===== src/rtl/iitb_sched_pkg.sv =====
// iitb_sched_pkg: opcodes, decoder field encodings and helpers shared by the dual-issue scheduler
package iitb_sched_pkg;
    localparam int NREG = 8;
    localparam logic [3:0] OP_ADD  = 4'b0000;
    localparam logic [3:0] OP_ADI  = 4'b0001;
    localparam logic [3:0] OP_NAND = 4'b0010;
    localparam logic [3:0] OP_LHI  = 4'b0011;
    localparam logic [3:0] OP_LW   = 4'b0100;
    localparam logic [3:0] OP_SW   = 4'b0101;
    localparam logic [3:0] OP_BEQ  = 4'b1100;
    localparam logic [3:0] OP_JAL  = 4'b1000;
    localparam logic [3:0] OP_JLR  = 4'b1001;
    localparam int WB_REGWR = 2;
    localparam logic [1:0] MEM_LOAD  = 2'b10;
    localparam logic [1:0] MEM_STORE = 2'b01;
    localparam logic [2:0] PC_REG = 3'd7;

    // src is {used, reg}; an unused operand is always ready
    function automatic logic src_rdy(input logic [3:0] src, input logic [NREG-1:0] busy);
        return !src[3] || !busy[src[2:0]];
    endfunction

    // control-flow ops (and any write to the PC) end the issue pair
    function automatic logic is_ctrl(input logic [3:0] op, input logic wr, input logic [2:0] dest);
        return op == OP_BEQ || op == OP_JAL || op == OP_JLR || (wr && dest == PC_REG);
    endfunction
endpackage


===== src/rtl/sched_scoreboard.sv =====
// sched_scoreboard: pending-write bit per register, two clear ports, two set ports, set wins
// clk, rst_n      : clock, async active-low reset
// clr_en/clr_reg  : writeback clears (both ports may name the same register)
// set_en/set_reg  : issued writers marking their destination pending
// busy            : registered scoreboard state
module sched_scoreboard
    import iitb_sched_pkg::*;
(
    input  logic            clk,
    input  logic            rst_n,
    input  logic [1:0]      clr_en,
    input  logic [1:0][2:0] clr_reg,
    input  logic [1:0]      set_en,
    input  logic [1:0][2:0] set_reg,
    output logic [NREG-1:0] busy
);
    logic [NREG-1:0] nxt;

    always_comb begin
        nxt = busy;
        for (int k = 0; k < 2; k++) if (clr_en[k]) nxt[clr_reg[k]] = 1'b0;
        for (int k = 0; k < 2; k++) if (set_en[k]) nxt[set_reg[k]] = 1'b1;
    end

    always_ff @(posedge clk or negedge rst_n)
        if (!rst_n) busy <= '0;
        else busy <= nxt;
endmodule


===== src/rtl/dual_issue_scheduler.sv =====
// dual_issue_scheduler: in-order dual-issue hazard check, register scoreboard and stall counter
// inputs : clk, rst_n, s0_/s1_ {valid, opcode, src1, src2, dest, wb, mem}, issue_ready, flush,
//          wb0_/wb1_ {valid, reg}
// outputs: take (comb.), iss_valid (registered take), busy (scoreboard), stall_cnt (saturating)
// WB_BYPASS_EN: registers cleared by a writeback this cycle are treated as ready the same cycle
module dual_issue_scheduler
    import iitb_sched_pkg::*;
#(
    parameter int CNT_W        = 16,
    parameter bit SINGLE_ISSUE = 1'b0
) (
    input  logic             clk,
    input  logic             rst_n,
    input  logic             s0_valid,
    input  logic [3:0]       s0_opcode,
    input  logic [3:0]       s0_src1,
    input  logic [3:0]       s0_src2,
    input  logic [2:0]       s0_dest,
    input  logic [2:0]       s0_wb,
    input  logic [1:0]       s0_mem,
    input  logic             s1_valid,
    input  logic [3:0]       s1_opcode,
    input  logic [3:0]       s1_src1,
    input  logic [3:0]       s1_src2,
    input  logic [2:0]       s1_dest,
    input  logic [2:0]       s1_wb,
    input  logic [1:0]       s1_mem,
    input  logic             issue_ready,
    input  logic             flush,
    input  logic             wb0_valid,
    input  logic [2:0]       wb0_reg,
    input  logic             wb1_valid,
    input  logic [2:0]       wb1_reg,
    output logic [1:0]       take,
    output logic [1:0]       iss_valid,
    output logic [NREG-1:0]  busy,
    output logic [CNT_W-1:0] stall_cnt
);
    logic [NREG-1:0] eff;
    logic w0, w1, t0, t1, pair_raw, pair_waw, pair_mem;
    logic lint_unused;

`ifdef WB_BYPASS_EN
    logic [NREG-1:0] clr;

    always_comb begin
        clr = '0;
        if (wb0_valid) clr[wb0_reg] = 1'b1;
        if (wb1_valid) clr[wb1_reg] = 1'b1;
    end

    assign eff = busy & ~clr;
`else
    assign eff = busy;
`endif

    assign w0 = s0_wb[WB_REGWR];
    assign w1 = s1_wb[WB_REGWR];
    assign pair_raw = w0 && ((s1_src1[3] && s1_src1[2:0] == s0_dest) || (s1_src2[3] && s1_src2[2:0] == s0_dest));
    assign pair_waw = w0 && w1 && s0_dest == s1_dest;
    assign pair_mem = |s0_mem && |s1_mem;

    // rst_n gates take so nothing issues while reset is held
    assign t0 = rst_n && s0_valid && issue_ready && !flush
        && src_rdy(s0_src1, eff) && src_rdy(s0_src2, eff) && !(w0 && eff[s0_dest]);
    assign t1 = t0 && s1_valid && !SINGLE_ISSUE
        && src_rdy(s1_src1, eff) && src_rdy(s1_src2, eff) && !(w1 && eff[s1_dest])
        && !is_ctrl(s0_opcode, w0, s0_dest) && !pair_raw && !pair_waw && !pair_mem;
    assign take = {t1, t0};

    assign lint_unused = ^{s0_wb[1:0], s1_wb[1:0], s1_opcode};

    sched_scoreboard u_sb (
        .clk     (clk),
        .rst_n   (rst_n),
        .clr_en  ({wb1_valid, wb0_valid}),
        .clr_reg ({wb1_reg, wb0_reg}),
        .set_en  ({t1 && w1, t0 && w0}),
        .set_reg ({s1_dest, s0_dest}),
        .busy    (busy)
    );

    always_ff @(posedge clk or negedge rst_n)
        if (!rst_n) begin
            iss_valid <= 2'b00;
            stall_cnt <= '0;
        end else begin
            iss_valid <= take;
            if (s0_valid && !t0 && stall_cnt != '1) stall_cnt <= stall_cnt + 1'b1;
        end
endmodule


===== config.mk =====
export PLATFORM = ihp-sg13g2
export DESIGN_NAME = dual_issue_scheduler
export DESIGN_NICKNAME = d
export VERILOG_FILES = /design/src/rtl/iitb_sched_pkg.sv /design/src/rtl/sched_scoreboard.sv /design/src/rtl/dual_issue_scheduler.sv
export SDC_FILE = /design/constraint.sdc
export NUM_CORES = 1
export LEC_CHECK = 0
export BUFFER_PORTS_ARGS = -buffer_cell sg13g2_buf_2
export CORE_ASPECT_RATIO = 0.75
export CORE_UTILIZATION = 50
export CTS_CLUSTER_SIZE = 7
export DETAILED_ROUTE_END_ITERATION = 10
export PLACE_DENSITY = 0.89
export SLEW_MARGIN = 15
export SYNTH_ARGS = -nofsm -noshare
export SYNTH_HDL_FRONTEND = slang
export SYNTH_HIERARCHICAL = 1
export SYNTH_SLANG_ARGS = --single-unit

===== constraint.sdc =====
create_clock -name clk -period 2.35 [get_ports clk]
set_input_delay 0.3525 -clock clk [delete_from_list [all_inputs] [get_ports clk]]
set_output_delay 0.3525 -clock clk [all_outputs]
set_load 0.02 [all_outputs]

==> run_results.csv, run 1 <==
group,metric,value,unit
detailed_routing,vias,1790,
detailed_routing,drcViolationCount,0,
final_layout,regArea,1274,um2
clock_tree,cts_resized,0,
detailed_routing,drt-vias-per-instance,6.439,
placement,dpl_cell_area,4021,um2
final_layout,final_cell_mix,"buf_2, dfrbpq_1, xnor2_1",
detailed_routing,detail-route-antenna-nets,0,
placement,hpwl,6.436,mm
timing,finalHoldViolations,0,
logic_synthesis,ys_types,31,
logic_synthesis,syn_avg_cell_area,17.33,um2
worst_hold_path,min_path_cells,1,
detailed_routing,drt_iter0_drc,88,
clock_tree,cts_sinks,26,
detailed_routing,wirelength,7.782,mm
timing,fmax,536.1,MHz
clock_tree,path_clk_slew,0.04,ns
detailed_routing,topRoutingLayerUsed,"Metal5",
timing,worst_pin_slew,0.4937,ns
final_layout,fillers,329,
global_routing,grt_pass1_vias,1852,
floorplan,start_util,0.5251,
worst_setup_path,r2r-end,"stall_cnt[3]$_DFFE_PN0P_",
timing,drv_fanout,0,
logic_synthesis,syn-cell-area,3378,um2
floorplan,die_h,106.2,um
final_layout,layout_commonest_cell,"buf_2",
power,power_density,278.4,nW/um2
placement,post-place-ws,0.4082,ns
timing,rsz0062_at_grt,"no",
clock_tree,cts_hold_buf,0,
global_routing,grt_pass1_wl,12.48,mm
timing,finalSetupTns,0,ns
timing,worst_hold_slack,0.2963,ns
detailed_routing,wl_per_cell,27.99,um
floorplan,ios,82,
worst_hold_path,hp-start,"stall_cnt[5]$_DFFE_PN0P_",
final_layout,multiInputGateArea,2005,um2
detailed_routing,wl_metal2,4.152,mm
timing,min_period,1.865,ns
timing,setup_ws,0.4846,ns
worst_setup_path,r2r_start,"u_sb/busy[6]$_DFF_PN0_",
timing,slew_violations,0,
power,p_leak,169.0,nW
global_routing,overflow,0,
final_layout,area_growth,21.48,%
global_routing,track_usage,0.07946,
clock_tree,clock_path_buffers,2,
final_layout,final_layout_size_suffix_gt1_frac,0.2986,
worst_hold_path,worstHoldPathType,"reg -> reg",
flow_run,max_cap_violations,0,
placement,port_buffers,73,
global_routing,grt_max_degree,9,
detailed_routing,metal4WireLength,292,um
timing,finalSetupViolations,0,
worst_setup_path,rrSetupSlack,0.62,ns
placement,gp_congestion,0.5238,
clock_tree,cts_tree,"built",
worst_setup_path,cp-end-kind,"output pin",
final_layout,final_nets,332,
timing,maxSlewHeadroom,0.8031,
worst_setup_path,worstSetupPathType,"in -> out",
worst_setup_path,worstSetupStartpointType,"primary input",
floorplan,core_area,6434,um2
global_routing,antenna_found_initial,0,
final_layout,antenna_cells,0,
clock_tree,cts-root-buf,"buf_4",
logic_synthesis,syn_nets,249,
clock_tree,cts_setup_buffers,0,
detailed_routing,wl_metal3,3.325,mm
power,peakVddDrop,2159,uV
outcome,outcome,"finished, final reports clean",
worst_setup_path,required,2.00,ns
timing,post-route-period-util,0.7938,
clock_tree,cts_buffers,5,
timing,skew,0.002131,ns
detailed_routing,first_pass_iters,4,
logic_synthesis,synthFlopType,"dfrbpq_1",
final_layout,final_cell_area,4104,um2
floorplan,nWellTaps,0,
logic_synthesis,ys_warn_count,4,
logic_synthesis,synthCells,195,
floorplan,die_w,129.9,um
logic_synthesis,ys_ff_latch,26,
worst_setup_path,worstRegToRegCells,7,
floorplan,fp.dieArea,13800,um2
clock_tree,h-tree-depth,2,
clock_tree,clk_latency,0.19,ns
floorplan,rows,18,
worst_hold_path,min_delay_worst_endpoint,"stall_cnt[5]$_DFFE_PN0P_",
worst_setup_path,cp.arrival,1.51,ns
worst_setup_path,critPathMaxFanout,8,
logic_synthesis,ys_seq_area_frac,0.3771,
-- per-layer routing --
metal   vias to the layer above  track usage
Metal1                      916            -
Metal2                      824       0.2054
Metal3                       48       0.1219
Metal4                        2     0.004676
Metal5                        -            0
-- final cells by class --
cell class / instances / area share
repair buffers: 81 / 0.1755
flip-flops and latches: 26 / 0.3103
clock inverters: 2 / 0.002653
multi-input cells: 160 / 0.4885
clock buffers: 5 / 0.01768
inverters: 4 / 0.005305
-- how the worst max path moves through the flow --
stage / from / endpoint / depth (start not counted)
floorplan: s0_dest[0] / take[1] / 7
global placement: s0_dest[0] / u_sb/busy[6]$_DFF_PN0_ / 10
detailed placement: s0_dest[0] / u_sb/busy[2]$_DFF_PN0_ / 10
CTS: s0_dest[0] / take[1] / 7
global route: s0_dest[0] / take[1] / 7
finish: s0_dest[0] / take[1] / 7
-- Yosys cell counts, types with 3 or more instances --
cell type  instances  area share
nand2b_1           8       0.021
dfrbpq_1          26        0.38
nand4_1           11       0.035
mux4_1            11        0.12
o21ai_1           15       0.040
and2_1            11       0.030
a22oi_1            9       0.029
xor2_1             3       0.013
mux2_1             6       0.032
xnor2_1           19       0.082
nand3_1           13       0.035
inv_1              4      0.0064
nor2b_1            5       0.013
nor2_1             9       0.019
nor3_1             5       0.013
nand2_1           16       0.034
and4_1             3       0.013
-- report_power, final --
part / total, W / internal, W / switching, W
Clock: 0.000170 / 0.0000811 / 0.0000892
Combinational: 0.000245 / 0.000124 / 0.000121
Sequential: 0.000727 / 0.000680 / 0.0000478
Total: 0.00114 / 0.000885 / 0.000258
-- cells by family after synthesis --
group / count (synthesis) / share of synthesized area
buffers and inverters: 9 / 0.02954
xor gates and xnor gates: 22 / 0.09453
DFF: 26 / 0.3771
muxes: 17 / 0.1563
AOI/OAI and AO/OA: 27 / 0.07993
and+or+nand+nor: 94 / 0.2626
-- through the flow --
stage,utilization,instances,power (W)
6_report,0.6379,278,0.001143
5_1_grt,0.6379,278,0.001192
4_1_cts,0.6379,278,0.001151
3_5_place_dp,0.6249,271,0.0009820
3_3_place_gp,0.6249,271,0.0009730
2_1_floorplan,-,195,0.0008650
-- registers in the layout, summed over array words and instances, names as in the netlist --
register and flops:
stall_cnt 16, u_sb/busy 8, iss_valid 2
-- worst max-delay path: stages --
cell and delay (ns):
buf_2 0.15, mux4_1 0.27, a22oi_1 0.10, and4_1 0.17, and2_1 0.16, and4_1 0.19
buf_2 0.12
Power figures use the tool's default switching activity.
==> run 2, diff against run 1 <==
==> constraint.sdc (replaced) <==
create_clock -name clk -period 1.8 [get_ports clk]
set_input_delay 0.27 -clock clk [delete_from_list [all_inputs] [get_ports clk]]
set_output_delay 0.27 -clock clk [all_outputs]
set_load 0.02 [all_outputs]
==> run_results.csv, run 2 (synthesized netlist as in run 1, its figures left out) <==
group,metric,value,unit
worst_hold_path,hp-start,"stall_cnt[5]$_DFFE_PN0P_",
final_layout,regMostFlops,"stall_cnt",
worst_setup_path,worstSetupPathType,"reg -> reg",
power,peakVddDrop,4229,uV
clock_tree,clock_path_buffers,2,
detailed_routing,drt_iter0_drc,71,
worst_setup_path,r2r_start,"u_sb/busy[7]$_DFF_PN0_",
timing,skew,0.001946,ns
placement,gp_congestion,0.5207,
worst_hold_path,min_delay_worst_endpoint,"stall_cnt[5]$_DFFE_PN0P_",
timing,fmax,605.3,MHz
final_layout,largestRegisters,"stall_cnt x16, u_sb/busy x8, iss_valid x2",
timing,rsz0062_at_grt,"no",
final_layout,fin_util,0.6424,
clock_tree,cts_hold_buf,0,
final_layout,largest_reg_flops,16,
clock_tree,path_clk_slew,0.04,ns
power,p_int,0.001156,W
clock_tree,cts-root-buf,"buf_4",
clock_tree,h-tree-depth,2,
timing,worst_hold_slack,0.2947,ns
timing,finalSetupViolations,0,
detailed_routing,vias,1763,
timing,finalSetupTns,0,ns
global_routing,grt_pass1_wl,11.70,mm
worst_hold_path,min_path_cells,1,
final_layout,final_cell_mix,"buf_2, dfrbpq_1, xnor2_1",
worst_hold_path,worstHoldPathType,"reg -> reg",
worst_setup_path,r2r-end,"u_sb/busy[3]$_DFF_PN0_",
detailed_routing,wl_metal2,4.066,mm
global_routing,grt_max_degree,9,
timing,finalHoldViolations,0,
power,swShare,0.2215,
worst_setup_path,critPathMaxFanout,8,
placement,hpwl,6.464,mm
floorplan,rows,18,
outcome,outcome,"finished, final reports clean",
clock_tree,cts_sinks,26,
power,power_density,359.4,nW/um2
global_routing,overflow,0,
detailed_routing,first_pass_iters,4,
worst_setup_path,startpoint,"u_sb/busy[7]$_DFF_PN0_",
floorplan,fp.dieArea,13800,um2
floorplan,core_area,6434,um2
clock_tree,cts_resized,0,
worst_setup_path,worstRegToRegCells,9,
floorplan,die_w,129.9,um
detailed_routing,detail-route-antenna-nets,0,
power,clock_power_share,0.145,
detailed_routing,metal4WireLength,127,um
detailed_routing,drt-vias-per-instance,6.252,
power,seqPwrFrac,0.638,
global_routing,antenna_found_initial,0,
detailed_routing,drcViolationCount,0,
placement,port_buffers,73,
detailed_routing,wl_per_cell,26.74,um
power,p_sw,0.0003290,W
timing,maxSlewHeadroom,0.9044,
global_routing,track_usage,0.07530,
final_layout,antenna_cells,0,
power,p_leak,167.5,nW
clock_tree,clk_latency,0.19,ns
flow_run,max_cap_violations,0,
detailed_routing,wirelength,7.542,mm
final_layout,final_nets,336,
timing,worst_pin_slew,0.2398,ns
timing,drv_fanout,0,
timing,min_period,1.652,ns
final_layout,multiInputGateArea,2005,um2
floorplan,die_h,106.2,um
final_layout,regArea,1274,um2
worst_setup_path,rrSetupSlack,0.15,ns
worst_setup_path,required,1.84,ns
final_layout,area_growth,22.34,%
placement,dpl.cell_count,275,
detailed_routing,wl_metal3,3.347,mm
worst_setup_path,cp-end-kind,"flop",
final_layout,fillers,328,
floorplan,ios,82,
clock_tree,cts_tree,"built",
clock_tree,cts_setup_buffers,0,
floorplan,start_util,0.5251,
final_layout,fin_cells,282,
floorplan,nWellTaps,0,
clock_tree,cts_buffers,5,
power,comb_power_share,0.216,
timing,slew_violations,0,
timing,post-route-period-util,0.9178,
global_routing,grt_pass1_vias,1804,
worst_setup_path,worstSetupStartpointType,"flop",
final_layout,final_layout_size_suffix_gt1_frac,0.2943,
final_layout,layout_commonest_cell,"buf_2",
worst_setup_path,cp.arrival,1.70,ns
==> run 2: layer usage <==
| layer | up-vias | global-route usage | share of wire |
|---|---|---|---|
| Metal2 | 811 | 0.1910 | 0.54 |
| Metal5 | - | 0 | 0 |
| Metal4 | 0 | 0 | 0.017 |
| Metal1 | 924 | - | - |
| Metal3 | 28 | 0.1211 | 0.44 |
==> run 2: how the worst max path moves through the flow <==
| stage | end | slack [ns] |
|---|---|---|
| floorplan | u_sb/busy[2]$_DFF_PN0_ | 0.29 |
| global placement | u_sb/busy[6]$_DFF_PN0_ | 0.15 |
| detailed placement | u_sb/busy[3]$_DFF_PN0_ | 0.07 |
| CTS | u_sb/busy[3]$_DFF_PN0_ | 0.16 |
| global route | u_sb/busy[3]$_DFF_PN0_ | 0.01 |
| finish | u_sb/busy[3]$_DFF_PN0_ | 0.15 |
==> run 2: cell type report <==
type,count,share of cell area
Multi-Input combinational cell,160,0.4851
Sequential cell,26,0.3082
Inverter,4,0.005268
Clock buffer,5,0.01756
Timing Repair Buffer,85,0.1813
Clock inverter,2,0.002634
==> run 2: worst max-delay path, cell delays in order (launching register included) <==
cell      delay (ns)
dfrbpq_1        0.27
mux4_1          0.23
a22oi_1         0.10
and4_1          0.18
and2_1          0.11
and4_1          0.16
and2_1          0.13
nor2b_2         0.15
a22oi_1         0.09
o21ai_1         0.07
==> run 2: stage by stage <==
step                      worst slack (ns)  power, W  cell area [um2]
after floorplan                     0.2890  0.001129             3378
after detailed placement           0.06552  0.001284             4050
after CTS                           0.1570  0.001498             4133
final                               0.1480  0.001485             4133
after global placement              0.1458  0.001271             4050
after global routing               0.01080  0.001550             4133
==> run 2: power groups by stage <==
stage               Sequential, W  Clock [W]  Combinational [W]
floorplan                0.000988          0           0.000141
global placement         0.000956          0           0.000315
detailed placement       0.000960          0           0.000324
CTS                      0.000950   0.000224           0.000325
global route             0.000957   0.000242           0.000351
finish                   0.000948   0.000216           0.000321
==> run 3, diff against run 2 <==
--- a/config.mk
+++ b/config.mk
@@ -5,12 +5,13 @@
 export SDC_FILE = /design/constraint.sdc
 export NUM_CORES = 1
 export LEC_CHECK = 0
+export ABC_AREA = 1
 export BUFFER_PORTS_ARGS = -buffer_cell sg13g2_buf_2
 export CORE_ASPECT_RATIO = 0.75
 export CORE_UTILIZATION = 50
 export CTS_CLUSTER_SIZE = 7
 export DETAILED_ROUTE_END_ITERATION = 10
-export PLACE_DENSITY = 0.89
+export PLACE_DENSITY = 0.86
 export SLEW_MARGIN = 15
 export SYNTH_ARGS = -nofsm -noshare
 export SYNTH_HDL_FRONTEND = slang
==> run_results.csv, run 3 <==
group,metric,value,unit
logic_synthesis,synth_top_cell_by_area,"dfrbpq_1",
timing,fmax,601.7,MHz
logic_synthesis,synthCells,344,
logic_synthesis,synthFlopType,"dfrbpq_1",
global_routing,antenna_found_initial,0,
detailed_routing,drt_iter0_drc,154,
final_layout,largest_reg_flops,16,
logic_synthesis,syn_nets,398,
placement,port_buffers,73,
placement,post-place-ws,0.05203,ns
timing,maxSlewHeadroom,0.9064,
detailed_routing,wirelength,9.749,mm
timing,finalHoldViolations,0,
clock_tree,path_clk_slew,0.05,ns
worst_setup_path,worstSetupPathType,"reg -> out",
logic_synthesis,syn-cell-area,4023,um2
floorplan,core_area,7802,um2
floorplan,start_util,0.5156,
logic_synthesis,syn_avg_cell_area,11.69,um2
timing,skew,0.004535,ns
flow_run,max_cap_violations,0,
timing,finalSetupViolations,0,
global_routing,grt_max_degree,9,
final_layout,final_layout_size_suffix_gt1_frac,0.2733,
worst_setup_path,cp.arrival,1.39,ns
logic_synthesis,synth_most_common_cell,"nand2_1",
power,p_leak,200.1,nW
worst_setup_path,rrSetupSlack,0.15,ns
final_layout,final_cell_mix,"buf_2, nand2_1, inv_1",
placement,dpl_cell_area,4781,um2
timing,post-route-period-util,0.9233,
final_layout,largestRegisters,"stall_cnt x16, u_sb/busy x8, iss_valid x2",
clock_tree,clock_path_buffers,2,
detailed_routing,vias,2523,
final_layout,layout_commonest_cell,"buf_2",
timing,min_period,1.662,ns
global_routing,track_usage,0.08269,
placement,dpl.cell_count,428,
worst_setup_path,required,1.53,ns
worst_setup_path,cp-end-kind,"output pin",
worst_setup_path,critPathMaxFanout,5,
clock_tree,cts_hold_buf,0,
timing,drv_fanout,0,
logic_synthesis,synth_top_area_frac,0.3166,
floorplan,fp.dieArea,15610,um2
logic_synthesis,yosys-top-cells-area,"dfrbpq_1, nand2_1, nand3_1",
logic_synthesis,ys_ff_latch,26,
final_layout,area_growth,24.22,%
clock_tree,cts_buffers,5,
final_layout,fin_cells,450,
global_routing,grt_pass1_wl,14.88,mm
timing,rsz0062_at_grt,"yes",
final_layout,antenna_cells,0,
detailed_routing,detail-route-antenna-nets,0,
final_layout,fin_util,0.6405,
clock_tree,cts_tree,"built",
global_routing,overflow,0,
placement,hpwl,7.908,mm
final_layout,regMostFlops,"stall_cnt",
placement,gp_congestion,0.5514,
power,power.total,0.001461,W
floorplan,die_w,138.6,um
clock_tree,cts_sinks,26,
outcome,outcome,"finished, final reports clean",
final_layout,final_cell_area,4997,um2
final_layout,final_nets,504,
logic_synthesis,ys_warn_count,4,
detailed_routing,first_pass_iters,4,
detailed_routing,wl_per_cell,21.66,um
detailed_routing,drt-vias-per-instance,5.607,
global_routing,grt_pass1_vias,2412,
timing,setup_ws,0.1380,ns
floorplan,rows,20,
worst_setup_path,worstSetupStartpointType,"flop",
logic_synthesis,yosys-top-cells-count,"nand2_1, inv_1, nand3_1",
logic_synthesis,ys_seq_area_frac,0.3166,
worst_hold_path,worstHoldPathType,"in -> async",
power,peakVddDrop,5082,uV
floorplan,nWellTaps,0,
clock_tree,cts-root-buf,"buf_4",
clock_tree,clk_latency,0.19,ns
clock_tree,h-tree-depth,2,
power,power_density,292.4,nW/um2
floorplan,ios,82,
detailed_routing,drcViolationCount,0,
timing,slew_violations,0,
final_layout,fillers,425,
floorplan,die_h,112.7,um
logic_synthesis,ys_types,25,
timing,worst_pin_slew,0.2347,ns
[run 3: cell types whose count changed in the layout (fill, tap and decap cells not counted), sizes merged, moves of 7 or more]
cell,delta
buf,+21
mux4,-11
xnor2,-9
nand2,+66
a21oi,+23
nor2,+33
nor3,+7
and2,-7
nand3,+26
a22oi,-8
inv,+42
[run 3: where the power goes]
group	switching (W)	internal, W
Clock	0.000124	0.000106
Combinational	0.000189	0.000152
Sequential	0.0000395	0.000850
Total	0.000353	0.00111
[run 3: timing repair]
item                       in CTS  in global routing
resized for setup               0                  9
setup endpoints to repair       0                 15
setup buffers                   0                 15
[run 3: path summary, 6_finish.rpt]
kind	startpoint	end	cells after the start
max	u_sb/busy[1]$_DFF_PN0_	take[1]	9
min	rst_n	stall_cnt[15]$_DFFE_PN0P_	1
max reg2reg	stall_cnt[2]$_DFFE_PN0P_	stall_cnt[0]$_DFFE_PN0P_	11
min reg2reg	stall_cnt[3]$_DFFE_PN0P_	stall_cnt[3]$_DFFE_PN0P_	2
max in group asynchronous	rst_n	stall_cnt[5]$_DFFE_PN0P_	3
min in group clk	stall_cnt[3]$_DFFE_PN0P_	stall_cnt[3]$_DFFE_PN0P_	2
[run 3: cells by family (layout without fill, tap and decap cells)]
kind of cell | after synthesis | after routing | synth area share
buffers and inverters | 53 | 159 | 0.08300
flip-flops | 26 | 26 | 0.3166
XOR/XNOR | 16 | 16 | 0.05774
AND/OR/NAND/NOR | 201 | 201 | 0.4312
AO/OA/AOI/OAI | 48 | 48 | 0.1114
[run 3: layout make-up]
class                           instances  area, um2  share of cell area
Clock buffer                            5      72.58             0.01452
Clock inverter                          2      10.89            0.002179
Inverter                               46      266.7             0.05338
Multi-Input combinational cell        265       2419              0.4840
Sequential cell                        26       1279              0.2560
Timing Repair Buffer                  106      948.9              0.1899
[run 3: routing by layer]
| layer | track usage | routed length (um) |
|---|---|---|
| Metal2 | 0.2039 | 4952 |
| Metal4 | 0 | 295 |
| Metal5 | 0 | 0 |
| Metal3 | 0.1364 | 4502 |
[run 3: metrics by stage]
step / hold slack, ns / setup TNS (ns)
final: 0.3043 / 0
after global routing: 0.2952 / -0.05862
after CTS: 0.3037 / 0
after detailed placement: 0.2946 / 0
after global placement: 0.2912 / 0
after floorplan: 0.3336 / 0
[run 3: critical path, cell delays in order (launching register included)]
cell and delay (ns):
dfrbpq_1 0.23, inv_1 0.12, nand2_1 0.07, a21oi_1 0.10, nor3_1 0.06, nor2_1 0.08
nand3_1 0.19, buf_1 0.13, nor2_1 0.09, buf_2 0.13
